$ cat src/rtl/dmem_access_controller_pkg.sv
// rtl/dmem_access_controller_pkg.sv - shared constants, FSM encoding and access-size helper for the data-memory master
package dmem_access_controller_pkg;

  // Access size/sign codes carried on mem_funct3
  localparam logic [2:0] F3_B  = 3'b000;
  localparam logic [2:0] F3_H  = 3'b001;
  localparam logic [2:0] F3_W  = 3'b010;
  localparam logic [2:0] F3_BU = 3'b100;
  localparam logic [2:0] F3_HU = 3'b101;

  localparam int DEF_TIMEOUT_CYCLES = 255;

  typedef enum logic [1:0] {
    S_IDLE = 2'd0,
    S_WAIT = 2'd1,
    S_DONE = 2'd2
  } state_e;

  typedef enum logic [1:0] {
    SZ_B = 2'd0,
    SZ_H = 2'd1,
    SZ_W = 2'd2
  } size_e;

  // Reserved funct3 codes fall through to a full-word access
  function automatic size_e f3_size(input logic [2:0] f3);
    case (f3)
      F3_B, F3_BU: return SZ_B;
      F3_H, F3_HU: return SZ_H;
      default:     return SZ_W;
    endcase
  endfunction

endpackage

$ cat src/rtl/dmem_access_controller_if.sv
// rtl/dmem_access_controller_if.sv - req/ack data-memory bus between the MEM-stage master and memory
interface dmem_access_controller_if #(
  parameter int ADDR_W = 32
);
  logic              bus_req;
  logic              bus_we;
  logic [ADDR_W-1:0] bus_addr;
  logic [31:0]       bus_wdata;
  logic [3:0]        bus_wstrb;
  logic              bus_error;
  logic              bus_ack;
  logic [31:0]       bus_rdata;

  modport master (
    output bus_req, bus_we, bus_addr, bus_wdata, bus_wstrb, bus_error,
    input  bus_ack, bus_rdata
  );

  modport slave (
    input  bus_req, bus_we, bus_addr, bus_wdata, bus_wstrb, bus_error,
    output bus_ack, bus_rdata
  );
endinterface

$ cat src/rtl/dmem_lane_align.sv
// rtl/dmem_lane_align.sv - combinational store lane replication, load extraction/extension and misalignment detect
module dmem_lane_align
  import dmem_access_controller_pkg::*;
(
  input  logic [2:0]  req_funct3,
  input  logic [1:0]  req_off,
  input  logic [31:0] req_wdata,
  output logic [31:0] st_wdata,
  output logic [3:0]  st_wstrb,
  output logic        misaligned,
  input  logic [2:0]  ld_funct3,
  input  logic [1:0]  ld_off,
  input  logic [31:0] ld_rdata,
  output logic [31:0] ld_data
);

  logic [31:0] ld_shift;

  // Store side: replicate the datum into every lane and enable only the addressed bytes
  always_comb begin
    st_wstrb   = 4'b1111;
    st_wdata   = req_wdata;
    misaligned = 1'b0;
    case (f3_size(req_funct3))
      SZ_B: begin
        st_wstrb = 4'b0001 << req_off;
        st_wdata = {4{req_wdata[7:0]}};
      end
      SZ_H: begin
        st_wstrb   = 4'b0011 << req_off;
        st_wdata   = {2{req_wdata[15:0]}};
        misaligned = req_off[0];
      end
      default: begin
        misaligned = (req_off != 2'b00);
      end
    endcase
  end

  // Load side: bring the addressed lane down to bit 0, then sign- or zero-extend
  always_comb begin
    ld_shift = ld_rdata >> {ld_off, 3'b000};
    case (f3_size(ld_funct3))
      SZ_B:    ld_data = ld_funct3[2] ? {24'b0, ld_shift[7:0]}
                                      : {{24{ld_shift[7]}}, ld_shift[7:0]};
      SZ_H:    ld_data = ld_funct3[2] ? {16'b0, ld_shift[15:0]}
                                      : {{16{ld_shift[15]}}, ld_shift[15:0]};
      default: ld_data = ld_shift;
    endcase
  end

endmodule

$ cat src/rtl/dmem_access_controller.sv
// rtl/dmem_access_controller.sv - MEM-stage data-memory master (optional bus timeout via BUS_TIMEOUT_EN)
module dmem_access_controller
  import dmem_access_controller_pkg::*;
#(
  parameter int ADDR_W         = 32,
  parameter int TIMEOUT_CYCLES = DEF_TIMEOUT_CYCLES
) (
  input  logic              clk,
  input  logic              rst_n,
  input  logic              mem_read,
  input  logic              mem_write,
  input  logic [2:0]        mem_funct3,
  input  logic [ADDR_W-1:0] mem_addr,
  input  logic [31:0]       mem_wdata,
  output logic [31:0]       mem_rdata,
  output logic              memory_busy,
  output logic              misaligned,
  dmem_access_controller_if.master bus
);

  state_e            state_q, state_d;
  logic              bus_req_q, bus_req_d;
  logic              bus_we_q, bus_we_d;
  logic [ADDR_W-1:0] bus_addr_q, bus_addr_d;
  logic [31:0]       bus_wdata_q, bus_wdata_d;
  logic [3:0]        bus_wstrb_q, bus_wstrb_d;
  logic [31:0]       mem_rdata_q, mem_rdata_d;
  // Load shape is latched so pipeline input changes during WAIT cannot corrupt extraction
  logic [2:0]        ld_funct3_q, ld_funct3_d;
  logic [1:0]        ld_off_q, ld_off_d;

  logic [31:0]       st_wdata;
  logic [3:0]        st_wstrb;
  logic              mis_raw;
  logic [31:0]       ld_data;
  logic              req_any;
  logic              req_valid;

`ifdef BUS_TIMEOUT_EN
  localparam int CNT_W = (TIMEOUT_CYCLES > 255) ? $clog2(TIMEOUT_CYCLES + 1) : 8;
  logic [CNT_W-1:0]  cnt_q, cnt_d;
  logic              bus_error_q, bus_error_d;
`endif

  dmem_lane_align u_lane_align (
    .req_funct3 (mem_funct3),
    .req_off    (mem_addr[1:0]),
    .req_wdata  (mem_wdata),
    .st_wdata   (st_wdata),
    .st_wstrb   (st_wstrb),
    .misaligned (mis_raw),
    .ld_funct3  (ld_funct3_q),
    .ld_off     (ld_off_q),
    .ld_rdata   (bus.bus_rdata),
    .ld_data    (ld_data)
  );

  assign req_any     = mem_read | mem_write;
  assign misaligned  = req_any & mis_raw;
  assign req_valid   = req_any & ~mis_raw;
  assign memory_busy = ((state_q == S_IDLE) & req_valid) | (state_q == S_WAIT);

  assign mem_rdata     = mem_rdata_q;
  assign bus.bus_req   = bus_req_q;
  assign bus.bus_we    = bus_we_q;
  assign bus.bus_addr  = bus_addr_q;
  assign bus.bus_wdata = bus_wdata_q;
  assign bus.bus_wstrb = bus_wstrb_q;

`ifdef BUS_TIMEOUT_EN
  assign bus.bus_error = bus_error_q;
`else
  logic unused_timeout;
  assign unused_timeout = (TIMEOUT_CYCLES != 0);
  assign bus.bus_error  = 1'b0;
`endif

  // Next-state and registered-output logic for the IDLE/WAIT/DONE transaction FSM
  always_comb begin
    state_d     = state_q;
    bus_req_d   = bus_req_q;
    bus_we_d    = bus_we_q;
    bus_addr_d  = bus_addr_q;
    bus_wdata_d = bus_wdata_q;
    bus_wstrb_d = bus_wstrb_q;
    mem_rdata_d = mem_rdata_q;
    ld_funct3_d = ld_funct3_q;
    ld_off_d    = ld_off_q;
`ifdef BUS_TIMEOUT_EN
    cnt_d       = cnt_q;
    bus_error_d = 1'b0;
`endif
    case (state_q)
      S_IDLE: begin
        if (req_valid) begin
          state_d     = S_WAIT;
          bus_req_d   = 1'b1;
          bus_we_d    = ~mem_read;  // a simultaneous read takes priority
          bus_addr_d  = {mem_addr[ADDR_W-1:2], 2'b00};
          bus_wdata_d = st_wdata;
          bus_wstrb_d = mem_read ? 4'b0000 : st_wstrb;
          ld_funct3_d = mem_funct3;
          ld_off_d    = mem_addr[1:0];
`ifdef BUS_TIMEOUT_EN
          cnt_d       = '0;
`endif
        end
      end
      S_WAIT: begin
        if (bus.bus_ack) begin
          state_d   = S_DONE;
          bus_req_d = 1'b0;
          if (!bus_we_q) begin
            mem_rdata_d = ld_data;
          end
        end
`ifdef BUS_TIMEOUT_EN
        else if (cnt_q == CNT_W'(TIMEOUT_CYCLES - 1)) begin
          state_d     = S_DONE;
          bus_req_d   = 1'b0;
          bus_error_d = 1'b1;
          mem_rdata_d = '0;
        end else begin
          cnt_d = cnt_q + 1'b1;
        end
`endif
      end
      S_DONE: begin
        state_d = S_IDLE;
      end
      default: begin
        state_d   = S_IDLE;
        bus_req_d = 1'b0;
      end
    endcase
  end

  // State and bus-field registers; reset aborts any transaction in flight
  always_ff @(posedge clk or negedge rst_n) begin
    if (!rst_n) begin
      state_q     <= S_IDLE;
      bus_req_q   <= 1'b0;
      bus_we_q    <= 1'b0;
      bus_addr_q  <= '0;
      bus_wdata_q <= '0;
      bus_wstrb_q <= '0;
      mem_rdata_q <= '0;
      ld_funct3_q <= '0;
      ld_off_q    <= '0;
    end else begin
      state_q     <= state_d;
      bus_req_q   <= bus_req_d;
      bus_we_q    <= bus_we_d;
      bus_addr_q  <= bus_addr_d;
      bus_wdata_q <= bus_wdata_d;
      bus_wstrb_q <= bus_wstrb_d;
      mem_rdata_q <= mem_rdata_d;
      ld_funct3_q <= ld_funct3_d;
      ld_off_q    <= ld_off_d;
    end
  end

`ifdef BUS_TIMEOUT_EN
  // Wait-cycle counter and single-cycle abort pulse
  always_ff @(posedge clk or negedge rst_n) begin
    if (!rst_n) begin
      cnt_q       <= '0;
      bus_error_q <= 1'b0;
    end else begin
      cnt_q       <= cnt_d;
      bus_error_q <= bus_error_d;
    end
  end
`endif

endmodule

$ cat src/flat_wrapper.sv
// flat-port wrapper written by rule: the top's interface ports become plain ports
module dmem_access_controller_flat import dmem_access_controller_pkg::*;
#(
  parameter int ADDR_W         = 32,
  parameter int TIMEOUT_CYCLES = DEF_TIMEOUT_CYCLES
)
  (clk, rst_n, mem_read, mem_write, mem_funct3, mem_addr, mem_wdata, mem_rdata, memory_busy, misaligned, bus_bus_req, bus_bus_we, bus_bus_addr, bus_bus_wdata, bus_bus_wstrb, bus_bus_error, bus_bus_ack, bus_bus_rdata);
  dmem_access_controller_if #(.ADDR_W(ADDR_W)) bus_i ();
  input  logic clk;
  input  logic rst_n;
  input  logic mem_read;
  input  logic mem_write;
  input  logic [2:0] mem_funct3;
  input  logic [ADDR_W-1:0] mem_addr;
  input  logic [31:0] mem_wdata;
  output logic [31:0] mem_rdata;
  output logic memory_busy;
  output logic misaligned;
  output wire logic [$bits(bus_i.bus_req)-1:0] bus_bus_req;
  output wire logic [$bits(bus_i.bus_we)-1:0] bus_bus_we;
  output wire logic [$bits(bus_i.bus_addr)-1:0] bus_bus_addr;
  output wire logic [$bits(bus_i.bus_wdata)-1:0] bus_bus_wdata;
  output wire logic [$bits(bus_i.bus_wstrb)-1:0] bus_bus_wstrb;
  output wire logic [$bits(bus_i.bus_error)-1:0] bus_bus_error;
  input wire logic [$bits(bus_i.bus_ack)-1:0] bus_bus_ack;
  input wire logic [$bits(bus_i.bus_rdata)-1:0] bus_bus_rdata;
  assign bus_bus_req = bus_i.bus_req;
  assign bus_bus_we = bus_i.bus_we;
  assign bus_bus_addr = bus_i.bus_addr;
  assign bus_bus_wdata = bus_i.bus_wdata;
  assign bus_bus_wstrb = bus_i.bus_wstrb;
  assign bus_bus_error = bus_i.bus_error;
  assign bus_i.bus_ack = bus_bus_ack;
  assign bus_i.bus_rdata = bus_bus_rdata;
  dmem_access_controller #(.ADDR_W(ADDR_W), .TIMEOUT_CYCLES(TIMEOUT_CYCLES)) u_core (.clk(clk), .rst_n(rst_n), .mem_read(mem_read), .mem_write(mem_write), .mem_funct3(mem_funct3), .mem_addr(mem_addr), .mem_wdata(mem_wdata), .mem_rdata(mem_rdata), .memory_busy(memory_busy), .misaligned(misaligned), .bus(bus_i));
endmodule
$ cat config.mk
export PLATFORM = asap7
export DESIGN_NAME = dmem_access_controller_flat
export DESIGN_NICKNAME = d
export VERILOG_FILES = /design/src/rtl/dmem_access_controller_pkg.sv /design/src/rtl/dmem_access_controller_if.sv /design/src/rtl/dmem_lane_align.sv /design/src/rtl/dmem_access_controller.sv /design/src/flat_wrapper.sv
export SDC_FILE = /design/constraint.sdc
export NUM_CORES = 1
export LEC_CHECK = 0
export ABC_AREA = 1
export BUFFER_PORTS_ARGS = -buffer_cell BUFx4_ASAP7_75t_R
export CAP_MARGIN = 20
export CORE_UTILIZATION = 54
export CORNER = TC
export DETAILED_ROUTE_END_ITERATION = 6
export GPL_ROUTABILITY_DRIVEN = 0
export PLACE_DENSITY = 0.84
export RECOVER_POWER = 50
export SLEW_MARGIN = 40
export SYNTH_ARGS = -nofsm -noshare
export SYNTH_HDL_FRONTEND = slang
export SYNTH_SLANG_ARGS = --single-unit
$ cat constraint.sdc
# times in ps, capacitances in fF
create_clock -name clk -period 325 [get_ports clk]
set_input_delay 32.5 -clock clk [delete_from_list [all_inputs] [get_ports clk]]
set_output_delay 32.5 -clock clk [all_outputs]
set_load 10 [all_outputs]
Word level (Yosys, flattened, before mapping)
Index checks and enable logic that the tools add are counted.

storage, ports and cells
  memories = 0
  ROM bits = 0
  register bits after elaboration = 107
  bits in writable memories = 0
  logic and storage cells = 62
  output and inout bits = 105
  bits in latches = 0
  input port bits = 104

operators by class
  equality and inequality tests = 12
  bitwise gates (word level) = 9
  shifts and indexed selects = 3
  reduce and logical (&&, ||, !) cells = 14
  div/mod/pow operators = 0
  multiply operators = 0
  add/subtract/negate cells = 0
  muxes and demuxes = 15
  $lt $le $gt $ge = 0

operator list
  operator                                             count
  case mux 32 bit (2 select lines)                     2
  2-to-1 mux 32 bit                                    2
  >> shifter 32 x 5 -> 32 bit                          1
  equality test 3 bit, second input constant           4
  case mux 2 bit (2 select lines)                      3
  case mux 4 bit (2 select lines)                      1
  OR reduction 2 bit                                   4
  equality test 2 x 1 -> 1 bit, second input constant  3
  equality test 3 x 1 -> 1 bit, second input constant  2
  zero test 2 bit                                      3
  zero test 3 bit                                      2
  AND reduction 3 bit                                  2
  2-to-1 mux 2 bit                                     2
  2-to-1 mux 4 bit                                     1
  NOT 1 bit                                            4
  AND reduction 2 bit                                  2
  << shifter 1 x 2 -> 4 bit, first input constant      1
  << shifter 2 x 2 -> 4 bit, first input constant      1
  AND 1 bit                                            3
  case mux 1 bit (3 select lines)                      1
  equality test 2 bit, second input constant           1
  2-to-1 mux 1 bit                                     2
  != test 2 x 1 -> 1 bit, second input constant        1
  != test 2 bit, second input constant                 1
  other kinds (3)                                      4

Depth between registers and ports, before layout
Gate-level depths: netlist (run 1).

  depth after elaboration = 9
  depth in mapped cells = 8
  gate-level depth less buffers = 6

Cells and area by module
A second synthesis (run 1) with hierarchy kept.

unflattened totals
  cells, all modules = 836
  area, all modules = 110.283 um^2

by module, submodules not included
  module                  seq. area each (um^2)  instances  area each (um^2)  cells an instance
  dmem_access_controller  40.562                 1          87.465            591
  dmem_lane_align         0.000                  1          22.818            245

Worst setup path after synthesis (run 1)
No wires, ideal clock.

  path kind = register to output
  start = register u_core.state_q[1]
  end = output memory_busy
  stages on the path, launching flop included = 8
  slack = 50.4 ps
  path buffers = 1
  arrival time = 242.1 ps
  cells stage by stage = DFFASRHQNx1 -> AND2x2 -> OA21x2 -> INVx2 -> NOR2x2 -> INVx2 -> BUFx3 -> NAND2x1

on the way
  word-level cells in the longest chain between the ends = 3
  elaborated cells on any way between the ends = 4
  classes of those cells = eq/ne: 1; bitwise: 2; reduce/logical: 1

RTL lines
  element                   RTL line                       text
  start: declaration        dmem_access_controller.sv:21   state_e state_q, state_d;
  start signal: assignment  dmem_access_controller.sv:151  state_q <= state_d;
  zero test 2 bit           dmem_access_controller.sv:61   assign memory_busy = ((state_q == S_IDLE) & req_valid) | (state_q == S_WAIT);
  AND 1 bit                 dmem_access_controller.sv:61
  bitwise OR 1 bit *        dmem_access_controller.sv:61
  end: declaration          flat_wrapper.sv:17             output logic memory_busy;

Mark *: on every way between the ends. The rest lies on a longest branch, timed or not.

Worst setup path in the final report (run 1)
  start = register u_core.state_q[1]
  end = register u_core.mem_rdata_q[29], in the netlist u_core.mem_rdata[29]

on the way
  word-level cells in the longest chain between the ends = 2

RTL lines
  element                               RTL line                       text
  equality test 2 x 1 -> 1 bit          dmem_access_controller.sv:93   case (state_q)
  AND reduction 3 bit (no source line)  --
  end signal: assignment                dmem_access_controller.sv:157  mem_rdata_q <= mem_rdata_d;
  end: declaration                      dmem_access_controller.sv:27   logic [31:0] mem_rdata_q, mem_rdata_d;

No other way between the ends.
A chain may end at the register's enable or synchronous reset.

==> results.yml, run 1 <==
outcome:
  status: "finished, final reports clean"
yosys:
  ys_seq_elements: 107
  synthTopCellsByArea: "DFFASRHQNx1, OAI21x1, INVx1"
  yosysTopAreaCellShare_pct: 41.8
  synth.largest_area_cell: "DFFASRHQNx1"
  syn_area_um2: 97.1
  yosysWarnings: 1
  avgSynthCellArea_um2: 0.131
  synth.yosys.seq_area_share_pct: 41.8
  netlist_instances: 743
  synth_cell_type_count: 24
route:
  vias_per_cell: 6.36
  wire_per_inst_um: 1.90
  final_antenna_net_count: 0
  detailroute.via_count: 7837
  drc: 0
  routed_wl_mm: 2.34
  first_pass_iters: 4
  drtIter0Drc: 186
floorplanning:
  io_pins: 209
  dieHeight_um: 15.4
  std_cell_rows: 49
  core_area_um2: 176
  die_w_um: 15.4
  initial_utilization_pct: 55.0
  dieArea_um2: 237
power:
  sw_frac_of_total_pct: 54.3
  seqPwrFrac_pct: 25.3
  internal_power_mw: 1.27
  p_sw_mw: 1.51
  pwr-share-comb_pct: 66.6
  finalPower_mw: 2.78
  p_leak_nw: 90.1
  clock_power_share_pct: 8.1
  peakVddDrop_uv: 6060
  power_density_nw_per_um2: 21400
cells_and_area:
  fillers: 938
  multiInputGateArea_um2: 43.5
  num-nets-final: 1233
  diodes: 0
  regArea_um2: 40.6
  drive_above_1_share_pct: 36.4
  area_growth_pct: 33.7
global_route:
  grt-ovfl-total: 0
  grt_usage_pct: 12.0
  grt_start_max_net_pins: 73
  grt_pass1_vias: 7545
  grt_pass1_wl_mm: 3.70
setup_path:
  crit_type: "register to register"
  worst_r2r_endpoint: "u_core.mem_rdata[29]$_DFFE_PN0P_"
  critPathCaptureType: "register"
  worst-path-max-fanout: 24
  rr_worst_depth: 7
  start_kind: "register"
  ff2ff_setup_slack_ps: 17
  critPathRequiredTime_ps: 375
  r2r-start: "u_core.state_q[1]$_DFFE_PN0P_"
  cp.arrival_ps: 358
cts:
  htreeDepth: 3
  root_buffer: "BUFx4"
  cts_buffers: 9
  cts_tree: "built"
  clock_latency_ps: 70
  cts.sinks: 107
  cts_resized: 0
  clk_path_buf_depth: 2
  cts.reportedPaths.clkPinSlew_ps: 36
sta:
  tightest_slew_ps: 203
  setup_viol: 0
  final_hold_viol_count: 0
  min_period_over_period_pct: 94.9
  slew_headroom_pct: 36.4
  timing.fmax_mhz: 3240
  finalClockSkew_ps: 6.48
  slew_violations: 0
  setup-tns-final_ps: 0
  min_period_ps: 308
  rsz0062_at_grt: "false"
min_path:
  hold_depth: 4
  hp-class: "input port to register"
  hold_end: "u_core.bus.bus_wdata[3]$_DFFE_PN0P_"
  hold_path.startpoint: "mem_wdata[3]"
place:
  hpwl_mm: 1.67
  port_buffers: 205
flow_run:
  cap_violations: 0
## metrics by stage
stage	instance area [um2]	util, %	instances	worst slack (ps)	hold WS [ps]
6_report	130	73.6	1232	16.6	4.19
5_1_grt	130	73.6	1232	2.94	0.574
4_1_cts	131	74.3	1226	6.58	0.0107
3_5_place_dp	122	69.3	1123	46.2	52.2
3_3_place_gp	122	69.3	1123	51.3	52.2
2_1_floorplan	102	-	851	50.4	11.3
## routing by layer
layer,wire [um],GRT usage (%),part of all wire [%]
M7,0,0,0
M6,0,0,0
M5,138,5.07,5.9
M4,275,4.84,12
M3,1200,25.1,51
M2,722,23.8,31
## power groups by stage
stage | Clock [mW] | Sequential [mW] | Combinational [mW]
after floorplan | 0 | 0.701 | 1.50
after global placement | 0 | 0.714 | 1.88
after detailed placement | 0 | 0.718 | 1.89
after CTS | 0.225 | 0.705 | 1.91
after global routing | 0.237 | 0.714 | 1.92
final | 0.225 | 0.705 | 1.85
## repair_timing
action | 4_1_cts | 5_1_grt
setup buffers | 0 | 1
hold buffers | 87 | 5
hold endpoints to repair | 96 | 5
endpoints found under the setup margin | 0 | 1
## layout by cell type, fill, tap and decap left out, types with 2 or more instances in the layout
cell	netlist	final
AND2x2	43	43
AND3x1	18	18
AO21x1	20	20
AOI211x1	3	3
AOI21x1	54	54
BUFx10	0	2
BUFx2	24	143
BUFx3	15	13
BUFx4	0	165
BUFx6f	3	4
DFFASRHQNx1	107	107
INVx1	165	165
INVx3	1	5
NAND2x1	58	59
NAND2x2	3	2
NOR2x1	13	13
NOR2x2	2	2
OA21x2	29	29
OAI21x1	159	159
OR3x1	12	12
TIEHIx1	1	107
TIELOx1	1	3
## synth_stat cells
| library cell | instances |
|---|---|
| BUFx2 | 24 |
| AND3x1 | 18 |
| AND2x2 | 43 |
| OAI21x1 | 159 |
| INVx3 | 1 |
| BUFx4f | 1 |
| AOI21x1 | 54 |
| DFFASRHQNx1 | 107 |
| NAND3x1 | 1 |
| TIELOx1 | 1 |
| OR3x1 | 12 |
| OA21x2 | 29 |
| NAND2x1 | 58 |
| INVx2 | 3 |
| AOI211x1 | 3 |
| NOR2x2 | 2 |
| BUFx3 | 15 |
| INVx1 | 165 |
| NAND2x2 | 3 |
| TIEHIx1 | 1 |
| BUFx6f | 3 |
| NOR2x1 | 13 |
| AO21x1 | 20 |
| BUFx12f | 7 |
## cell families (layout without fill, tap and decap cells)
family,count (synthesis),in the layout,synth area share [%]
other cells,2,110,0.0901
flops,107,107,41.8
simple gates,150,150,13.9
compound gates,265,265,31.0
buf+inv,219,502,13.3
## area by class of cell
type                    count  share of cell area, %
inverters                 169                   5.77
clock inverters             6                  0.965
flip-flops and latches    107                   31.2
clock buffers              10                  0.864
tie cells                 110                   3.70
repair buffers            317                   21.8
well taps                  98                   2.20
multi-input cells         415                   33.5
## critical path, stage by stage (launching register included)
cell and delay (ps):
DFFASRHQNx1 71, BUFx3 26, NAND2x1 29, NOR2x2 21, NAND2x2 39, AOI21x1 18
BUFx3 47, AOI21x1 23
## worst max-delay path by stage
stage / startpoint / endpoint / slack [ps] / depth (start not counted)
global route: u_core.state_q[1]$_DFFE_PN0P_ / u_core.mem_rdata[27]$_DFFE_PN0P_ / 3 / 7
CTS: u_core.state_q[1]$_DFFE_PN0P_ / memory_busy / 7 / 7
global placement: u_core.ld_off_q[1]$_DFFE_PN0P_ / u_core.mem_rdata[18]$_DFFE_PN0P_ / 51 / 6
finish: u_core.state_q[1]$_DFFE_PN0P_ / u_core.mem_rdata[29]$_DFFE_PN0P_ / 17 / 7
detailed placement: u_core.ld_off_q[1]$_DFFE_PN0P_ / u_core.mem_rdata[20]$_DFFE_PN0P_ / 46 / 6
floorplan: u_core.state_q[1]$_DFFE_PN0P_ / memory_busy / 50 / 7
## flip-flops by register name (all words and copies together) (netlist names)
name	count
u_core.bus.bus_wdata	32
u_core.mem_rdata	32
u_core.bus.bus_addr	30
u_core.bus.bus_wstrb	4
u_core.ld_funct3_q	3
u_core.ld_off_q	2
u_core.state_q	2
u_core.bus.bus_req	1
u_core.bus.bus_we	1
Note: power is estimated with default switching activity, not from simulation.
==> inputs of run 2 (changes only) <==
--- a/config.mk
+++ b/config.mk
@@ -9,9 +9,9 @@
 export BUFFER_PORTS_ARGS = -buffer_cell BUFx4_ASAP7_75t_R
 export CAP_MARGIN = 20
-export CORE_UTILIZATION = 54
+export CORE_UTILIZATION = 40
 export CORNER = TC
 export DETAILED_ROUTE_END_ITERATION = 6
 export GPL_ROUTABILITY_DRIVEN = 0
-export PLACE_DENSITY = 0.84
+export PLACE_DENSITY = 0.67
 export RECOVER_POWER = 50
 export SLEW_MARGIN = 40
==> constraint.sdc (replaced) <==
# times in ps, capacitances in fF
create_clock -name clk -period 330 [get_ports clk]
set_input_delay 33 -clock clk [delete_from_list [all_inputs] [get_ports clk]]
set_output_delay 33 -clock clk [all_outputs]
set_load 0.5 [all_outputs]
==> run 2 against run 1 <==
Core utilization down 18 points. Largest power group unchanged. Critical endpoint is now memory_busy. Largest cell class unchanged. First-iteration DRC count is 23% lower. Clock skew fell by 1.1 ps. Register-to-register slack better by 12 ps.
==> results.yml, run 2 (same netlist as run 1, synthesis figures left out) <==
cts:
  root_buffer: "BUFx4"
  clock_latency_ps: 69
  cts.sinks: 107
  cts_tree: "built"
  clk_path_buf_depth: 2
  cts_resized: 0
  cts_buffers: 9
  htreeDepth: 3
  cts.reportedPaths.clkPinSlew_ps: 36
  cts_setup_buffers: 0
sta:
  slew_violations: 0
  min_period_over_period_pct: 92.2
  tightest_slew_ps: 271
  fin_ws_ps: 25.7
  rsz0062_at_grt: "false"
  worst_hold_slack_ps: 3.40
  timing.fmax_mhz: 3290
  finalClockSkew_ps: 5.34
  setup_viol: 0
  final_hold_viol_count: 0
  setup-tns-final_ps: 0
  min_period_ps: 304
  slew_headroom_pct: 15.2
route:
  routed_wl_mm: 2.31
  final_antenna_net_count: 0
  first_pass_iters: 3
  drc: 0
  detailroute.via_count: 7658
  vias_per_cell: 6.09
  wire_per_inst_um: 1.83
  drtIter0Drc: 143
power:
  peakVddDrop_uv: 5840
  power_density_nw_per_um2: 16200
  p_leak_nw: 93.8
setup_path:
  max_stage_delay_ps: 77
  cp_common_cell: "INVx3"
  crit_type: "register to output port"
  critPathRequiredTime_ps: 297
  cp_slowest_cell: "DFFASRHQNx1"
  crit_chain: "AND2x2 > OA21x2 > INVx3 > NOR2x2 > INVx3 > NAND2x1 > BUFx4"
  crit_buf_inv: 3
  start_kind: "register"
  cpLargestDelayFamily: "flip-flops"
  critPathCaptureType: "output port"
  cp.arrival_ps: 271
  worst-path-max-fanout: 4
cells_and_area:
  final_common_cell: "BUFx4"
  drive_above_1_share_pct: 37.0
  num-nets-final: 1243
  final_util_pct: 55.4
  diodes: 0
  layout.cells.most_common_list: "BUFx4, INVx1, OAI21x1"
  area_growth_pct: 36.6
floorplanning:
  std_cell_rows: 57
  initial_utilization_pct: 40.6
  io_pins: 209
  dieArea_um2: 309
  die_w_um: 17.6
  core_area_um2: 239
  dieHeight_um: 17.6
global_route:
  grt_usage_pct: 9.22
  grt_start_max_net_pins: 73
  grt_pass1_wl_mm: 3.63
  grt-ovfl-total: 0
  grt_pass1_vias: 7269
flow_run:
  cap_violations: 0
outcome:
  status: "finished, final reports clean"
min_path:
  hp-class: "input port to register"
place:
  hpwl_mm: 1.71
  post-place-ws_ps: 31.4
  port_buffers: 205
run 2: worst paths after layout:
path                                                startpoint                             endpoint  slack (ps)  depth (start not counted)
setup / recovery                 u_core.state_q[1]$_DFFE_PN0P_                          memory_busy          26                          7
hold / removal                                    mem_wdata[3]  u_core.bus.bus_wdata[3]$_DFFE_PN0P_           3                          4
setup reg to reg                u_core.ld_off_q[0]$_DFFE_PN0P_     u_core.mem_rdata[17]$_DFFE_PN0P_          29                          7
hold reg to reg            u_core.bus.bus_addr[21]$_DFFE_PN0P_  u_core.bus.bus_addr[21]$_DFFE_PN0P_          63                          3
max in group asynchronous                                rst_n        u_core.state_q[1]$_DFFE_PN0P_         114                          4
min in group asynchronous                                rst_n     u_core.mem_rdata[30]$_DFFE_PN0P_          43                          3
run 2: report_power, final:
group,leakage [nW],switching [mW],internal (mW),total (mW)
clock,2.12,0.153,0.0659,0.219
combinational,73.2,0.633,0.601,1.23
sequential,18.5,0.0755,0.618,0.694
run 2: metal layers:
metal  GRT usage, %  vias to the layer above  wire length, um
M1                -                     2992                -
M2             20.6                     4129              830
M4             4.04                      120              256
M3             18.2                      417             1120
M5             2.55                        0               94
M7                0                        -                0
M6                0                        0                0
run 2: timing repair:
item	4_1_cts	5_1_grt
setup endpoints to repair	0	0
hold buffers	90	10
hold endpoints to repair	115	16
run 2: final cells by class:
| cell class | count | area [um2] |
|---|---|---|
| fill | 1307 | 107 |
| multi-input combinational | 415 | 43.5 |
| sequential | 107 | 40.6 |
| timing repair buffer | 327 | 30.6 |
| inverter | 169 | 7.49 |
| tie | 110 | 4.81 |
| tap | 114 | 3.32 |
| clock inverter | 7 | 1.44 |
| clock buffer | 9 | 0.919 |
run 2: worst register-to-register path, stage by stage (launching register included):
cell	delay (ps)
DFFASRHQNx1	95
INVx1	29
BUFx3	52
OAI21x1	22
OAI21x1	18
BUFx3	34
AOI21x1	19
AOI21x1	14
run 2: per-stage QoR:
step           std cells  total power [mW]  instance area, um2
2_1_floorplan        851              1.53                 102
3_3_place_gp        1142              1.93                 123
3_5_place_dp        1142              1.93                 123
4_1_cts             1248              2.16                 132
5_1_grt             1258              2.24                 133
6_report            1258              2.15                 133
==> inputs of run 3 (changes only) <==
Settings changed: ABC_AREA 1 to unset, CTS_BUF_LIST set to BUFx2_ASAP7_75t_R BUFx4_ASAP7_75t_R BUFx8_ASAP7_75t_R, PLACE_DENSITY 0.67 to 0.68.
==> run 3 against run 2 <==
Total power decreased by 14%. Clock skew decreased by 0.46 ps. Die area decreased by 11%. Highest routed layer unchanged. Critical path depth decreased by 3. Cell area decreased by 12%. Worst hold slack got worse by 0.61 ps. Global-route usage increased by 0.19 points. Flip-flop and latch count unchanged. Largest power group unchanged. Via count decreased by 9.3%.
==> results.yml, run 3 <==
setup_path:
  worst_r2r_endpoint: "u_core.mem_rdata[21]$_DFFE_PN0P_"
  start_kind: "register"
  cp.arrival_ps: 285
  crit_type: "register to output port"
  ff2ff_setup_slack_ps: 26
  cpLargestDelayFamily: "compound AO/OA/AOI/OAI gates"
  path_depth: 4
  crit_chain: "OA211x2 > AND2x6 > AO21x1 > BUFx4"
  critPathCaptureType: "output port"
  r2r-start: "u_core.ld_off_q[0]$_DFFE_PN0P_"
  critPathRequiredTime_ps: 297
  max_stage_delay_ps: 71
  rr_worst_depth: 6
  cp_slowest_cell: "DFFASRHQNx1"
  crit_buf_inv: 1
  worst-path-max-fanout: 31
sta:
  rsz0062_at_grt: "false"
  setup_viol: 0
  setup-tns-final_ps: 0
  tightest_slew_ps: 153
  min_period_ps: 318
  finalClockSkew_ps: 4.88
  min_period_over_period_pct: 96.3
  slew_violations: 0
  slew_headroom_pct: 52.1
  final_hold_viol_count: 0
  timing.fmax_mhz: 3150
yosys:
  async_flop_share_pct: 100
  synthTopCellsByArea: "DFFASRHQNx1, AO21x1, AND3x1"
  netlist_instances: 633
  ys.flop_type: "DFFASRHQNx1"
  synth_cell_type_count: 30
  synth.largest_area_cell: "DFFASRHQNx1"
  syn_area_um2: 85.0
  synthTopCellsByCount: "INVx1, DFFASRHQNx1, AO21x1, AND3x1, BUFx2"
  synth.yosys.seq_area_share_pct: 47.7
  avgSynthCellArea_um2: 0.134
  yosysTopAreaCellShare_pct: 47.7
  ys_seq_elements: 107
  yosysWarnings: 1
  yosysMostFrequentCell: "INVx1"
floorplanning:
  die_w_um: 16.6
  initial_utilization_pct: 40.9
  std_cell_rows: 53
  dieArea_um2: 275
  dieHeight_um: 16.6
  core_area_um2: 208
  io_pins: 209
cts:
  clock_latency_ps: 67
  root_buffer: "BUFx4"
  htreeDepth: 3
  cts_tree: "built"
  cts_buffers: 9
  clk_path_buf_depth: 2
  cts.sinks: 107
  cts.reportedPaths.clkPinSlew_ps: 31
cells_and_area:
  layout.cells.most_common_list: "BUFx4, INVx1, DFFASRHQNx1, TIEHIx1, AO21x1"
  drive_above_1_share_pct: 40.5
  diodes: 0
  num-nets-final: 1080
  fin_cells: 1087
  final_common_cell: "BUFx4"
  area_growth_pct: 37.3
place:
  port_buffers: 205
  dp_cells: 1025
  hpwl_mm: 1.61
power:
  peakVddDrop_uv: 3930
  finalPower_mw: 1.84
  power_density_nw_per_um2: 15800
  p_leak_nw: 87.2
route:
  first_pass_iters: 3
  routed_wl_mm: 2.13
  drtIter0Drc: 208
  drc: 0
  final_antenna_net_count: 0
  vias_per_cell: 6.39
  detailroute.via_count: 6942
  wire_per_inst_um: 1.96
global_route:
  grt_start_max_net_pins: 69
  grt_usage_pct: 9.41
  grt_pass1_vias: 6551
  grt_pass1_wl_mm: 3.32
  grt-ovfl-total: 0
min_path:
  hold_end: "u_core.bus.bus_wdata[4]$_DFFE_PN0P_"
  hp-class: "input port to register"
  hold_depth: 3
  hold_path.startpoint: "mem_wdata[4]"
flow_run:
  cap_violations: 0
outcome:
  status: "finished, final reports clean"
run 3: area by class of cell:
cell class                      count  area [um2]
Clock buffer                       12        1.24
Sequential cell                   107        40.6
Clock inverter                      4       0.306
Multi-Input combinational cell    363        35.6
Tap cell                          106        3.09
Timing Repair Buffer              268        25.9
Tie cell                          110        4.81
Fill cell                        1136        91.2
Inverter                          117        5.15
run 3: where the power goes:
group | switching, mW | total [mW] | internal [mW] | leakage, nW
clock network | 0.128 | 0.198 | 0.0705 | 1.78
registers | 0.0796 | 0.690 | 0.610 | 18.6
logic | 0.381 | 0.950 | 0.569 | 66.8
total | 0.589 | 1.84 | 1.25 | 87.2
run 3: worst min-delay path, cell delays in order:
cell    delay, ps
BUFx4          24
AND3x1         15
AO21x1         17
run 3: through the flow:
step | hold WS, ps | cell area (um2) | util, % | setup WS (ps)
6_report | 2.79 | 117 | 56.1 | 12.2
5_1_grt | 1.52 | 117 | 56.1 | 0.955
4_1_cts | 0.639 | 116 | 55.8 | 5.87
3_5_place_dp | 57.5 | 112 | 53.8 | 32.8
3_3_place_gp | 57.0 | 112 | 53.8 | 35.6
2_1_floorplan | 11.8 | 89.7 | - | 61.1
run 3: repair_timing:
action / in CTS / in global routing
hold endpoints to repair: 56 / 39
hold buffers: 33 / 10
gates resized for setup: 0 / 1
setup endpoints to repair: 1 / 1
setup buffers: 1 / 0
run 3: worst max path at each step:
stage	from	end	slack, ps
floorplan	u_core.ld_off_q[0]$_DFFE_PN0P_	u_core.mem_rdata[21]$_DFFE_PN0P_	61
global placement	u_core.ld_off_q[0]$_DFFE_PN0P_	u_core.mem_rdata[22]$_DFFE_PN0P_	36
detailed placement	u_core.ld_off_q[0]$_DFFE_PN0P_	u_core.mem_rdata[29]$_DFFE_PN0P_	33
CTS	u_core.state_q[0]$_DFFE_PN0P_	memory_busy	6
global route	u_core.state_q[0]$_DFFE_PN0P_	memory_busy	1
finish	u_core.state_q[0]$_DFFE_PN0P_	memory_busy	12
run 3: logic make-up after synthesis:
kind of cell,count (synthesis),share of synthesized area (%)
compound gates,193,23.2
other cells,2,0.103
simple gates,170,18.8
flops,107,47.7
buf+inv,161,10.2
run 3: layer usage:
layer  up-vias  wire [um]  share of wire [%]  global-route usage (%)
M1        2632          -                  -                       -
M2        3703        759                 36                    20.4
M3         488        966                 45                    17.3
M4         119        287                 13                    4.98
M5           0        117                5.5                    3.92
M6           0          0                  0                       0
M7           -          0                  0                       0
